**config.mk**
```make
export PLATFORM = asap7
export DESIGN_NAME = hci_core_cut_flat
export DESIGN_NICKNAME = d
export VERILOG_FILES = /design/src/rtl/hci_core_cut_if.sv /design/src/rtl/hci_core_cut.sv /design/src/flat_wrapper.sv
export SDC_FILE = /design/constraint.sdc
export NUM_CORES = 1
export LEC_CHECK = 0
export BUFFER_PORTS_ARGS = -buffer_cell BUFx2_ASAP7_75t_R
export CELL_PAD_IN_SITES_DETAIL_PLACEMENT = 2
export CELL_PAD_IN_SITES_GLOBAL_PLACEMENT = 2
export CORE_MARGIN = 1
export CORE_UTILIZATION = 37
export CORNER = TC
export CTS_CLUSTER_DIAMETER = 50
export DETAILED_ROUTE_END_ITERATION = 8
export GPL_TIMING_DRIVEN = 0
export PLACE_DENSITY = 0.91
export SLEW_MARGIN = 25
export SYNTH_ARGS = -nofsm -noshare
export SYNTH_HDL_FRONTEND = slang
export SYNTH_SLANG_ARGS = --single-unit
```
**constraint.sdc**
```tcl
# times in ps, capacitances in fF
create_clock -name clk_i -period 560 [get_ports clk_i]
set_clock_uncertainty 20 [all_clocks]
set_input_delay 112 -clock clk_i [delete_from_list [all_inputs] [get_ports clk_i]]
set_output_delay 112 -clock clk_i [all_outputs]
set_load 1 [all_outputs]
```
**src/rtl/hci_core_cut_if.sv**
```systemverilog
// hci_core_intf: one HCI-Core link; the target modport faces upstream, the initiator modport faces downstream.
interface hci_core_intf #(
    parameter int unsigned DW = 32,
    parameter int unsigned AW = 32,
    parameter int unsigned BW = DW / 8,
    parameter int unsigned UW = 2
) ();
    logic          req;
    logic          gnt;
    logic [AW-1:0] add;
    logic          wen;
    logic [DW-1:0] data;
    logic [BW-1:0] be;
    logic [UW-1:0] user;
    logic          r_valid;
    logic [DW-1:0] r_data;
    logic          r_opc;
    logic [UW-1:0] r_user;
    logic          lrdy;
    modport target (
        input  req, add, wen, data, be, user, lrdy,
        output gnt, r_valid, r_data, r_opc, r_user
    );
    modport initiator (
        output req, add, wen, data, be, user, lrdy,
        input  gnt, r_valid, r_data, r_opc, r_user
    );
endinterface

```
**src/rtl/hci_core_cut.sv**
```systemverilog
// hci_core_cut: timing cut for an HCI-Core link, 2-entry request skid buffer and 1-stage response register.
// Define HCI_CORE_CUT_PERF_EN to add the accepted-request and stall-cycle counters.
module hci_core_cut #(
    parameter int unsigned DW          = 32,
    parameter int unsigned AW          = 32,
    parameter int unsigned BW          = DW / 8,
    parameter int unsigned UW          = 2,
    parameter bit          BYPASS_REQ  = 1'b0,
    parameter bit          BYPASS_RESP = 1'b0
) (
    input  logic            clk_i,
    input  logic            rst_ni,
    input  logic            clear_i,
    hci_core_intf.target    tcdm_target,
    hci_core_intf.initiator tcdm_initiator
`ifdef HCI_CORE_CUT_PERF_EN
    ,
    output logic [31:0]     perf_req_o,
    output logic [31:0]     perf_stall_o
`endif
);
    localparam int unsigned EW = AW + 1 + DW + BW + UW;
    logic push;
    assign push = tcdm_target.req & tcdm_target.gnt;
    if (BYPASS_REQ) begin : g_req_bypass
        assign tcdm_initiator.req  = tcdm_target.req;
        assign tcdm_initiator.add  = tcdm_target.add;
        assign tcdm_initiator.wen  = tcdm_target.wen;
        assign tcdm_initiator.data = tcdm_target.data;
        assign tcdm_initiator.be   = tcdm_target.be;
        assign tcdm_initiator.user = tcdm_target.user;
        assign tcdm_target.gnt     = tcdm_initiator.gnt;
    end else begin : g_req_skid
        logic [1:0]         cnt_q, cnt_d;
        logic               wr_q, wr_d, rd_q, rd_d, pop;
        logic [1:0][EW-1:0] buf_q, buf_d;
        // gnt depends only on occupancy so the downstream gnt path is cut
        assign tcdm_target.gnt    = cnt_q != 2'd2;
        assign tcdm_initiator.req = cnt_q != 2'd0;
        assign pop                = tcdm_initiator.req & tcdm_initiator.gnt;
        assign {tcdm_initiator.add, tcdm_initiator.wen, tcdm_initiator.data,
                tcdm_initiator.be, tcdm_initiator.user} = buf_q[rd_q];
        always_comb begin
            buf_d = buf_q;
            if (push) buf_d[wr_q] = {tcdm_target.add, tcdm_target.wen, tcdm_target.data,
                                     tcdm_target.be, tcdm_target.user};
            cnt_d = clear_i ? 2'd0 : cnt_q + {1'b0, push} - {1'b0, pop};
            wr_d  = ~clear_i & (wr_q ^ push);
            rd_d  = ~clear_i & (rd_q ^ pop);
        end
        always_ff @(posedge clk_i or negedge rst_ni) begin
            if (!rst_ni) begin
                cnt_q <= 2'd0;
                wr_q  <= 1'b0;
                rd_q  <= 1'b0;
            end else begin
                cnt_q <= cnt_d;
                wr_q  <= wr_d;
                rd_q  <= rd_d;
            end
        end
        always_ff @(posedge clk_i) buf_q <= buf_d;
    end
    if (BYPASS_RESP) begin : g_resp_bypass
        assign tcdm_target.r_valid = tcdm_initiator.r_valid;
        assign tcdm_target.r_data  = tcdm_initiator.r_data;
        assign tcdm_target.r_opc   = tcdm_initiator.r_opc;
        assign tcdm_target.r_user  = tcdm_initiator.r_user;
        assign tcdm_initiator.lrdy = tcdm_target.lrdy;
    end else begin : g_resp_reg
        logic          r_valid_q, r_valid_d, r_opc_q, r_opc_d, load, cap;
        logic [DW-1:0] r_data_q, r_data_d;
        logic [UW-1:0] r_user_q, r_user_d;
        assign load                = ~r_valid_q | tcdm_target.lrdy;
        assign cap                 = load & tcdm_initiator.r_valid;
        assign tcdm_initiator.lrdy = load;
        assign tcdm_target.r_valid = r_valid_q;
        assign tcdm_target.r_data  = r_data_q;
        assign tcdm_target.r_opc   = r_opc_q;
        assign tcdm_target.r_user  = r_user_q;
        always_comb begin
            r_valid_d = ~clear_i & (load ? tcdm_initiator.r_valid : r_valid_q);
            r_data_d  = clear_i ? '0 : cap ? tcdm_initiator.r_data : r_data_q;
            r_opc_d   = ~clear_i & (cap ? tcdm_initiator.r_opc : r_opc_q);
            r_user_d  = clear_i ? '0 : cap ? tcdm_initiator.r_user : r_user_q;
        end
        always_ff @(posedge clk_i or negedge rst_ni) begin
            if (!rst_ni) begin
                r_valid_q <= 1'b0;
                r_data_q  <= '0;
                r_opc_q   <= 1'b0;
                r_user_q  <= '0;
            end else begin
                r_valid_q <= r_valid_d;
                r_data_q  <= r_data_d;
                r_opc_q   <= r_opc_d;
                r_user_q  <= r_user_d;
            end
        end
    end
`ifdef HCI_CORE_CUT_PERF_EN
    logic [31:0] perf_req_q, perf_req_d, perf_stall_q, perf_stall_d;
    always_comb begin
        perf_req_d   = clear_i ? 32'd0 : perf_req_q + {31'd0, push};
        perf_stall_d = clear_i ? 32'd0 : perf_stall_q + {31'd0, tcdm_target.req & ~tcdm_target.gnt};
    end
    always_ff @(posedge clk_i or negedge rst_ni) begin
        if (!rst_ni) begin
            perf_req_q   <= 32'd0;
            perf_stall_q <= 32'd0;
        end else begin
            perf_req_q   <= perf_req_d;
            perf_stall_q <= perf_stall_d;
        end
    end
    assign perf_req_o   = perf_req_q;
    assign perf_stall_o = perf_stall_q;
`endif
endmodule
```
**src/flat_wrapper.sv**
```systemverilog
// flat-port wrapper written by rule: the top's interface ports become plain ports
module hci_core_cut_flat 
#(
    parameter int unsigned DW          = 32,
    parameter int unsigned AW          = 32,
    parameter int unsigned BW          = DW / 8,
    parameter int unsigned UW          = 2,
    parameter bit          BYPASS_REQ  = 1'b0,
    parameter bit          BYPASS_RESP = 1'b0
)
  (clk_i, rst_ni, clear_i, tcdm_target_req, tcdm_target_add, tcdm_target_wen, tcdm_target_data, tcdm_target_be, tcdm_target_user, tcdm_target_lrdy, tcdm_target_gnt, tcdm_target_r_valid, tcdm_target_r_data, tcdm_target_r_opc, tcdm_target_r_user, tcdm_initiator_req, tcdm_initiator_add, tcdm_initiator_wen, tcdm_initiator_data, tcdm_initiator_be, tcdm_initiator_user, tcdm_initiator_lrdy, tcdm_initiator_gnt, tcdm_initiator_r_valid, tcdm_initiator_r_data, tcdm_initiator_r_opc, tcdm_initiator_r_user);
  hci_core_intf #(.DW(DW), .AW(AW), .BW(BW), .UW(UW)) tcdm_target_i ();
  hci_core_intf #(.DW(DW), .AW(AW), .BW(BW), .UW(UW)) tcdm_initiator_i ();
  input  logic clk_i;
  input  logic rst_ni;
  input  logic clear_i;
  input wire logic [$bits(tcdm_target_i.req)-1:0] tcdm_target_req;
  input wire logic [$bits(tcdm_target_i.add)-1:0] tcdm_target_add;
  input wire logic [$bits(tcdm_target_i.wen)-1:0] tcdm_target_wen;
  input wire logic [$bits(tcdm_target_i.data)-1:0] tcdm_target_data;
  input wire logic [$bits(tcdm_target_i.be)-1:0] tcdm_target_be;
  input wire logic [$bits(tcdm_target_i.user)-1:0] tcdm_target_user;
  input wire logic [$bits(tcdm_target_i.lrdy)-1:0] tcdm_target_lrdy;
  output wire logic [$bits(tcdm_target_i.gnt)-1:0] tcdm_target_gnt;
  output wire logic [$bits(tcdm_target_i.r_valid)-1:0] tcdm_target_r_valid;
  output wire logic [$bits(tcdm_target_i.r_data)-1:0] tcdm_target_r_data;
  output wire logic [$bits(tcdm_target_i.r_opc)-1:0] tcdm_target_r_opc;
  output wire logic [$bits(tcdm_target_i.r_user)-1:0] tcdm_target_r_user;
  output wire logic [$bits(tcdm_initiator_i.req)-1:0] tcdm_initiator_req;
  output wire logic [$bits(tcdm_initiator_i.add)-1:0] tcdm_initiator_add;
  output wire logic [$bits(tcdm_initiator_i.wen)-1:0] tcdm_initiator_wen;
  output wire logic [$bits(tcdm_initiator_i.data)-1:0] tcdm_initiator_data;
  output wire logic [$bits(tcdm_initiator_i.be)-1:0] tcdm_initiator_be;
  output wire logic [$bits(tcdm_initiator_i.user)-1:0] tcdm_initiator_user;
  output wire logic [$bits(tcdm_initiator_i.lrdy)-1:0] tcdm_initiator_lrdy;
  input wire logic [$bits(tcdm_initiator_i.gnt)-1:0] tcdm_initiator_gnt;
  input wire logic [$bits(tcdm_initiator_i.r_valid)-1:0] tcdm_initiator_r_valid;
  input wire logic [$bits(tcdm_initiator_i.r_data)-1:0] tcdm_initiator_r_data;
  input wire logic [$bits(tcdm_initiator_i.r_opc)-1:0] tcdm_initiator_r_opc;
  input wire logic [$bits(tcdm_initiator_i.r_user)-1:0] tcdm_initiator_r_user;
  assign tcdm_target_i.req = tcdm_target_req;
  assign tcdm_target_i.add = tcdm_target_add;
  assign tcdm_target_i.wen = tcdm_target_wen;
  assign tcdm_target_i.data = tcdm_target_data;
  assign tcdm_target_i.be = tcdm_target_be;
  assign tcdm_target_i.user = tcdm_target_user;
  assign tcdm_target_i.lrdy = tcdm_target_lrdy;
  assign tcdm_target_gnt = tcdm_target_i.gnt;
  assign tcdm_target_r_valid = tcdm_target_i.r_valid;
  assign tcdm_target_r_data = tcdm_target_i.r_data;
  assign tcdm_target_r_opc = tcdm_target_i.r_opc;
  assign tcdm_target_r_user = tcdm_target_i.r_user;
  assign tcdm_initiator_req = tcdm_initiator_i.req;
  assign tcdm_initiator_add = tcdm_initiator_i.add;
  assign tcdm_initiator_wen = tcdm_initiator_i.wen;
  assign tcdm_initiator_data = tcdm_initiator_i.data;
  assign tcdm_initiator_be = tcdm_initiator_i.be;
  assign tcdm_initiator_user = tcdm_initiator_i.user;
  assign tcdm_initiator_lrdy = tcdm_initiator_i.lrdy;
  assign tcdm_initiator_i.gnt = tcdm_initiator_gnt;
  assign tcdm_initiator_i.r_valid = tcdm_initiator_r_valid;
  assign tcdm_initiator_i.r_data = tcdm_initiator_r_data;
  assign tcdm_initiator_i.r_opc = tcdm_initiator_r_opc;
  assign tcdm_initiator_i.r_user = tcdm_initiator_r_user;
  hci_core_cut #(.DW(DW), .AW(AW), .BW(BW), .UW(UW), .BYPASS_REQ(BYPASS_REQ), .BYPASS_RESP(BYPASS_RESP)) u_core (.clk_i(clk_i), .rst_ni(rst_ni), .clear_i(clear_i), .tcdm_target(tcdm_target_i), .tcdm_initiator(tcdm_initiator_i));
endmodule
```
---- Word-level counts from Yosys, hierarchy flattened ----
Index checks and enable logic that the tools add are counted.
word-level totals
  word-level logic and storage cells ...... 42
  input bits .............................. 113
  register bits ........................... 182
operators by class
  order comparisons ....................... 3
  mux-type cells .......................... 12
  reductions and logical operators ........ 3
  bitwise gates (word level) .............. 12
  add/sub/neg operators ................... 2
  equal/unequal tests ..................... 1
operator list
  kind                number
  $mux 71             3
  $bwmux 142          1
  $demux 71 s1        1
  $mux 32             2
  $and 1x1->1         7
  $mux 2              3
  $lt 1x2->1 const B  2
  $reduce_bool 2->1   2
  $add 2x1->2         1
  $mux 1              2
  $ne 2x2->1 const B  1
  $not 1->1           2
  $sub 2x1->2         1
  $xor 1x1->1         2
  $ge 1x1->1 const B  1
  $logic_and 1x1->1   1
  $or 1x1->1          1

---- Longest topological paths before layout ----
Gate-level depths: netlist of the first run.
  word-level depth ........................ 5
  gate-level depth with buffers ........... 7
  mapped depth without buffers ............ 4

---- Worst setup path after synthesis of the first run ----
No wires, ideal clock.
  kind .................................... input-to-output
  from .................................... in tcdm_target_lrdy
  to ...................................... out tcdm_initiator_lrdy
  cell stages on the path ................. 3
  arrival time ............................ 185.9 ps
  required time ........................... 428.0 ps
  setup slack ............................. 242.1 ps
  cell sequence ........................... OR2x2 > BUFx3 > BUFx3
on the way
  cells in the longest elaborated chain, start to end .. 1
RTL lines
  what                RTL line            RTL
  start: declaration  flat_wrapper.sv:23  input wire logic [$bits(tcdm_target_i.lrdy)-1:0] tcdm_target_lrdy;
  $or 1x1->1          hci_core_cut.sv:74  assign load = ~r_valid_q | tcdm_target.lrdy;
  end: declaration    flat_wrapper.sv:35  output wire logic [$bits(tcdm_initiator_i.lrdy)-1:0] tcdm_initiator_lrdy;
Every way passes these cells.

---- Worst setup path after layout of the first run ----
  from .................................... reg u_core.g_req_skid.rd_q
  to ...................................... out tcdm_initiator_data[13]
on the way
  cells in the longest elaborated chain, start to end .. 2
RTL lines
  what                                        RTL line            RTL
  start: declaration                          hci_core_cut.sv:35  logic wr_q, wr_d, rd_q, rd_d, pop;
  start signal: assignment                    hci_core_cut.sv:59  rd_q <= rd_d;
  $mux 71 (implied by the code) (2 in a row)  hci_core_cut.sv:42  tcdm_initiator.be, tcdm_initiator.user} = buf_q[rd_q];
  end: declaration                            flat_wrapper.sv:32  output wire logic [$bits(tcdm_initiator_i.data)-1:0] tcdm_initiator_data;
Every way passes these cells. The select of a mux whose other input is x is not followed.

==> results.tsv, run 1 <==
metric	value	unit
Avg Cell Area, Syn	0.131	um2
Vias/cell	6.50	
static leakage	116	nW
pin count of the biggest net entering global routing	41	
CTS max path bufs	2	
n_diodes	0	
Critical Path Source	u_core.g_req_skid.rd_q$_DFF_PN0_	
DRT antenna net count	0	
WP data arrival	324	ps
# port buffers	221	
FF-to-FF Start	u_core.g_req_skid.cnt_q[0]$_DFF_PN0_	
fillers	2005	
P_sw	0.327	mW
design area	144	um2
Placed Area	137	um2
clock root cell	BUFx4	
Sw Ratio	28.9	%
worst-path fanout max	10	
placed insts	1268	
CTS tree	built	
Initial Utilization	37.3	%
Design Power	1.13	mW
initial DRC count	103	
M3 Wirelength	1.43	mm
Seq pwr share	43.5	%
CTS Hold Bufs	0	
Post-Synthesis Cells	878	
largest area contributor in the netlist	DFFHQNx1	
grt total ovfl	0	
nets@finish	1270	
Hold Startpoint	clear_i	
clock sink count	182	
Routed WL per cell	2.29	um
Worst EP required	428	ps
max-cap check violation count	0	
worst vdd ir	2.12	mV
die width	19.7	um
fraction of layout cells with a size suffix above 1	43.9	%
first-pass GRT wire length	4.60	mm
post-route setup TNS	0	ps
CTS H-Tree Depth	4	
Clk pwr share	30.6	%
status	completed	
Mapped Area	115	um2
Detailed Place HPWL	2.22	mm
setup bufs post-CTS	0	
Via Count	8453	
Yosys warnings	1	
#FFs+latches synth	182	
vias in the first global route	8766	
Skew-Pair Late Insertion Delay	88	ps
Worst slew margin	38.9	%
PwrDens	7870	nW/um2
drt pass-1 iters	3	
post-CTS sizing	0	
crit path kind	reg2out	
GRT Util Overall	9.51	%
Internal Power	0.804	mW
Site Rows	65	
setup slack after layout	104	ps
sequential fraction of the synthesis area	49.0	%
WL M2	1.10	mm
CTS Buf Count	17	
GPL Wtd Cong	0.549	
final setup violating endpoints	0	
DIE AREA	386	um2
worst slew pin tran	195	ps
Tmin final	456	ps
Hold WC Path Type	in2reg	
routed wl M4	331	um
Highest Clock Rate	2190	MHz
Startpoint Class	flip-flop	
Placement Setup Slack	194	ps
Comb pwr share	26.0	%
share of the synthesized area in the top cell type	35.9	%
Core ar.	309	um2
synth unique cells	23	
num ports	223	
final worst path period share	81.4	%
RSZ-0062 raised after global routing	false	
CP endpoint kind	output port	
Die Ht	19.7	um
# DRC	0	
Final Non-Filler Cells	1300	
Post-Route WL	2.98	mm
Final Hold Violating Endpoints	0	
max-slew violation count	0	
Synth area leaders	DFFHQNx1 (36%), DFFASRHQNx1 (13%), AO21x1 (13%)	
P&R area growth vs syn	24.6	%
Worst-path clk slew	20	ps
-- worst max-delay path, cell delays in order (launching register included) --
cell	delay (ps)
DFFASRHQNx1	56
BUFx2	35
BUFx2	44
BUFx2	45
OA21x2	34
BUFx2	20
-- cell type report --
cell class,instances,area (um2),area share [%]
Timing Repair Buffer,221,16.1,11.2
Buffer,62,5.77,4.02
Sequential cell,182,56.6,39.4
Inverter,114,5.00,3.48
Multi-Input combinational cell,519,48.0,33.4
Tap cell,130,3.79,2.64
Clock buffer,21,4.56,3.17
Clock inverter,11,2.25,1.56
Tie cell,40,1.75,1.22
-- power by group through the flow --
stage | sequential, mW | combinational (mW) | clock (mW)
finish | 0.492 | 0.294 | 0.346
global placement | 0.502 | 0.291 | 0
CTS | 0.492 | 0.297 | 0.349
global route | 0.495 | 0.311 | 0.361
detailed placement | 0.504 | 0.295 | 0
floorplan | 0.500 | 0.210 | 0
-- cell families (layout without fill, tap and decap cells) --
family / after synthesis / count (layout) / synth area share [%]
simple gates: 225 / 225 / 17.1
compound gates: 294 / 294 / 24.5
flops: 182 / 182 / 49.0
buf+inv: 176 / 429 / 9.34
other cells: 1 / 40 / 0.0379
-- flip-flops by register name, summed over array words and instances (netlist names) --
signal                      cells
u_core.g_req_skid.buf_q       142
u_core.tcdm_target.r_data      32
u_core.g_req_skid.cnt_q         2
u_core.tcdm_target.r_user       2
u_core.g_req_skid.rd_q          1
u_core.g_req_skid.wr_q          1
u_core.tcdm_target.r_opc        1
u_core.tcdm_target.r_valid      1
-- cell usage in the layout (no fill, tap or decap), drive strengths merged --
master,synthesis,final
AND2,69,69
AND3,2,2
AO21,175,175
AO32,1,1
AOI21,2,2
BUF,62,304
CKINVDC,0,5
DFFASRHQN,40,40
DFFHQN,142,142
INV,114,120
NAND2,77,77
NOR2,72,72
OA21,76,76
OA211,39,39
OAI21,1,1
OR2,4,4
OR3,1,1
TIEHI,1,40
-- routing by layer --
metal / track usage [%] / share of wire, % / up-vias
M4: 5.17 / 11 / 129
M7: 0 / 0 / -
M5: 2.69 / 4.1 / 0
M6: 0 / 0 / 0
M1: - / - / 3324
M2: 19.0 / 37 / 4582
M3: 19.6 / 48 / 418
-- stage by stage --
stage                     hold slack (ps)  util [%]
after global placement               45.2      44.3
after CTS                            10.6      46.5
after detailed placement             45.4      44.3
after global routing                 12.5      46.5
after floorplan                      44.0         -
final                                15.6      46.5
-- synthesized netlist by cell type, drive strengths merged --
| master | number |
|---|---|
| AND3 | 2 |
| DFFHQN | 142 |
| INV | 114 |
| NOR2 | 72 |
| BUF | 62 |
| AND2 | 69 |
| DFFASRHQN | 40 |
| OR3 | 1 |
| OA21 | 76 |
| NAND2 | 77 |
| OA211 | 39 |
| TIEHI | 1 |
| AOI21 | 2 |
| OAI21 | 1 |
| AO32 | 1 |
| OR2 | 4 |
| AO21 | 175 |
-- worst paths after layout --
path / endpoint / slack (ps) / cells past startpoint
worst max-delay path: tcdm_initiator_data[13] / 104 / 5
worst min-delay path: u_core.tcdm_target.r_valid$_DFF_PN0_ / 16 / 2
worst max register to register: u_core.g_req_skid.buf_q[63]$_DFFE_PP_ / 278 / 7
worst min register to register: u_core.g_req_skid.buf_q[77]$_DFFE_PP_ / 45 / 2
max in group asynchronous: u_core.tcdm_target.r_data[4]$_DFFE_PN0P_ / 434 / 1
min in group asynchronous: u_core.tcdm_target.r_data[28]$_DFFE_PN0P_ / 28 / 1
Power figures use the tool's default switching activity.
==> run 2, diff against run 1 <==
Settings changed: ABC_AREA set to 1, CORE_UTILIZATION 37 to 35, PLACE_DENSITY 0.91 to 0.87.
Clock period 560 ps to 455 ps, I/O delays scaled along.
==> results.tsv, run 2 <==
metric	value	unit	change
status	completed		
final hold slack	5.68	ps	-9.96 ps
#FFs+latches synth	182		unchanged
clock sink count	182		unchanged
DIE AREA	389	um2	+0.75%
final worst path period share	93.6	%	
synth unique cells	23		unchanged
worst-path fanout max	10		unchanged
CTS H-Tree Depth	4		unchanged
Site Rows	65		unchanged
GRT Util Overall	8.91	%	-0.60 points
Hold Startpoint	tcdm_target_add[5]		
# DRC	0		unchanged
P&R area growth vs syn	26.0	%	
PwrDens	12600	nW/um2	+61%
CTS max path bufs	2		unchanged
setup bufs post-CTS	0		unchanged
largest area contributor in the netlist	DFFHQNx1		
Synth area leaders	DFFHQNx1 (38%), DFFASRHQNx1 (14%), NOR2x1 (12%)		
Routed WL per cell	2.36	um	+2.8%
CTS tree	built		
Tmin final	426	ps	
first-pass GRT wire length	4.29	mm	-6.8%
pin count of the biggest net entering global routing	41		unchanged
n_diodes	0		unchanged
Highest Clock Rate	2350	MHz	
share of the synthesized area in the top cell type	37.6	%	+1.7 points
GPL Wtd Cong	0.569		+3.7%
Hold WC Path Type	in2reg		
flop-to-flop setup slack	149	ps	-129 ps
Skew-Pair Late Insertion Delay	85	ps	-3 ps
nets@finish	1183		-6.9%
drt pass-1 iters	4		+1
Startpoint Class	flip-flop		
Post-Route WL	2.86	mm	-4.2%
Mapped Area	110	um2	-4.6%
initial DRC count	107		+3.9%
commonest non-fill, non-tap cells in the layout	BUFx2 (280), NOR2x1 (148), AO21x1 (143), DFFHQNx1 (142)		
post-route setup TNS	0	ps	unchanged
worst slew pin tran	178	ps	-17.3 ps
Yosys warnings	1		unchanged
sequential fraction of the synthesis area	51.4	%	+2.4 points
die width	19.7	um	+0.38%
Initial Utilization	35.5	%	-1.8 points
hold depth	2		unchanged
max-slew violation count	0		unchanged
number of flip-flops in the largest register	142		unchanged
CP endpoint kind	output port		
Worst-path clk slew	18	ps	-2 ps
asr flop ratio synth	22.0	%	unchanged
fraction of layout cells with a size suffix above 1	37.7	%	-6.2 points
most common cell in the netlist	NOR2x1		
Worst Hold Path EP	u_core.g_req_skid.buf_q[44]$_DFFE_PP_		
Avg Cell Area, Syn	0.143	um2	+8.9%
commonest non-fill, non-tap cell in the layout	BUFx2		
FF-to-FF Start	u_core.g_req_skid.cnt_q[1]$_DFF_PN0_		
RSZ-0062 raised after global routing	false		
Die Ht	19.7	um	+0.38%
vias in the first global route	8033		-8.4%
worst r2r dst	u_core.g_req_skid.buf_q[35]$_DFFE_PP_		
Core ar.	310	um2	+0.31%
clock root cell	BUFx4		
static leakage	105	nW	-9.8%
CTS Buf Count	17		unchanged
most common flop cell mapped by yosys	DFFHQNx1		
final setup violating endpoints	0		unchanged
commonest cells in the netlist	NOR2x1 (148), AO21x1 (143), DFFHQNx1 (142)		
grt total ovfl	0		unchanged
Detailed Place HPWL	2.14	mm	-3.6%
Worst slew margin	44.3	%	+5.4 points
Vias/cell	6.51		about the same
max-cap check violation count	0		unchanged
reg2reg path depth	6		-1
Final Hold Violating Endpoints	0		unchanged
# port buffers	222		+0.45%
DRT antenna net count	0		unchanged
Post-Synthesis Cells	769		-12%
Top reg by flops	u_core.g_req_skid.buf_q		
WP data arrival	315	ps	-9 ps
num ports	223		unchanged
Worst EP required	344	ps	-84 ps
crit path kind	reg2out		
Via Count	7886		-6.7%
worst vdd ir	2.97	mV	+41%
==> run 2: changes by cell type in the layout (fill, tap and decap cells not counted), sizes merged, moves of 35 or more <==
cell / change
OA21: -73
NOR2: +77
INV: -71
OA211: -39
NAND2: -71
AO22: +35
AOI21: +71
==> run 2: timing repair <==
action | 4_1_cts | 5_1_grt
hold endpoints to repair | 0 | 27
setup endpoints to repair | 1 | 0
hold buffers | 0 | 21
resized for setup | 1 | 0
==> run 2: layout make-up <==
cell class	count	area, um2
tie	40	1.75
clock buffer	26	4.94
fill	1952	171
timing repair buffer	243	17.7
multi-input combinational	490	47.1
inverter	44	1.97
tap	130	3.79
sequential	182	56.6
clock inverter	5	0.394
buffer	52	4.39
==> run 2: metrics by stage <==
| stage | total power, mW | cell area (um2) | utilization (%) | instances | setup slack (ps) |
|---|---|---|---|---|---|
| 2_1_floorplan | 1.20 | 112 | - | 808 | 166 |
| 3_3_place_gp | 1.36 | 132 | 42.5 | 1160 | 89.3 |
| 3_5_place_dp | 1.37 | 132 | 42.5 | 1160 | 89.7 |
| 4_1_cts | 1.77 | 137 | 44.2 | 1191 | 20.0 |
| 5_1_grt | 1.81 | 139 | 44.7 | 1212 | 5.20 |
| 6_report | 1.75 | 139 | 44.7 | 1212 | 29.0 |
==> run 2: logic make-up after synthesis <==
logic type             Yosys count  share of synthesized area (%)
flip-flops                     182                           51.4
XOR/XNOR                         1                          0.146
AND/OR/NAND/NOR                230                           18.4
buffers and inverters           96                           5.76
AO/OA/AOI/OAI                  259                           24.2
other                            1                         0.0398
==> run 2: worst max path at each step <==
stage | cells after the start | end | startpoint
floorplan | 4 | tcdm_initiator_wen | u_core.g_req_skid.rd_q$_DFF_PN0_
global placement | 5 | tcdm_initiator_wen | u_core.g_req_skid.rd_q$_DFF_PN0_
detailed placement | 5 | tcdm_initiator_wen | u_core.g_req_skid.rd_q$_DFF_PN0_
CTS | 5 | tcdm_initiator_wen | u_core.g_req_skid.rd_q$_DFF_PN0_
global route | 5 | tcdm_initiator_wen | u_core.g_req_skid.rd_q$_DFF_PN0_
finish | 5 | tcdm_initiator_wen | u_core.g_req_skid.rd_q$_DFF_PN0_
==> run 2: where the power goes <==
part | internal (mW) | switching [mW] | total (mW)
Clock | 0.225 | 0.174 | 0.399
Sequential | 0.668 | 0.104 | 0.772
Combinational | 0.316 | 0.264 | 0.580
Total | 1.21 | 0.542 | 1.75
==> run 2: metal layers <==
metal	wire (um)	track usage, %	vias up
M1	-	-	3079
M2	1110	18.8	4279
M3	1360	17.9	383
M4	221	3.14	145
M5	165	3.68	0
M6	0	0	0
M7	0	0	-
==> run 2: critical path: stages, from the launching register on <==
cell         delay, ps
DFFASRHQNx1         55
BUFx2               38
INVx2               34
BUFx2               52
AOI21x1             21
BUFx2               24
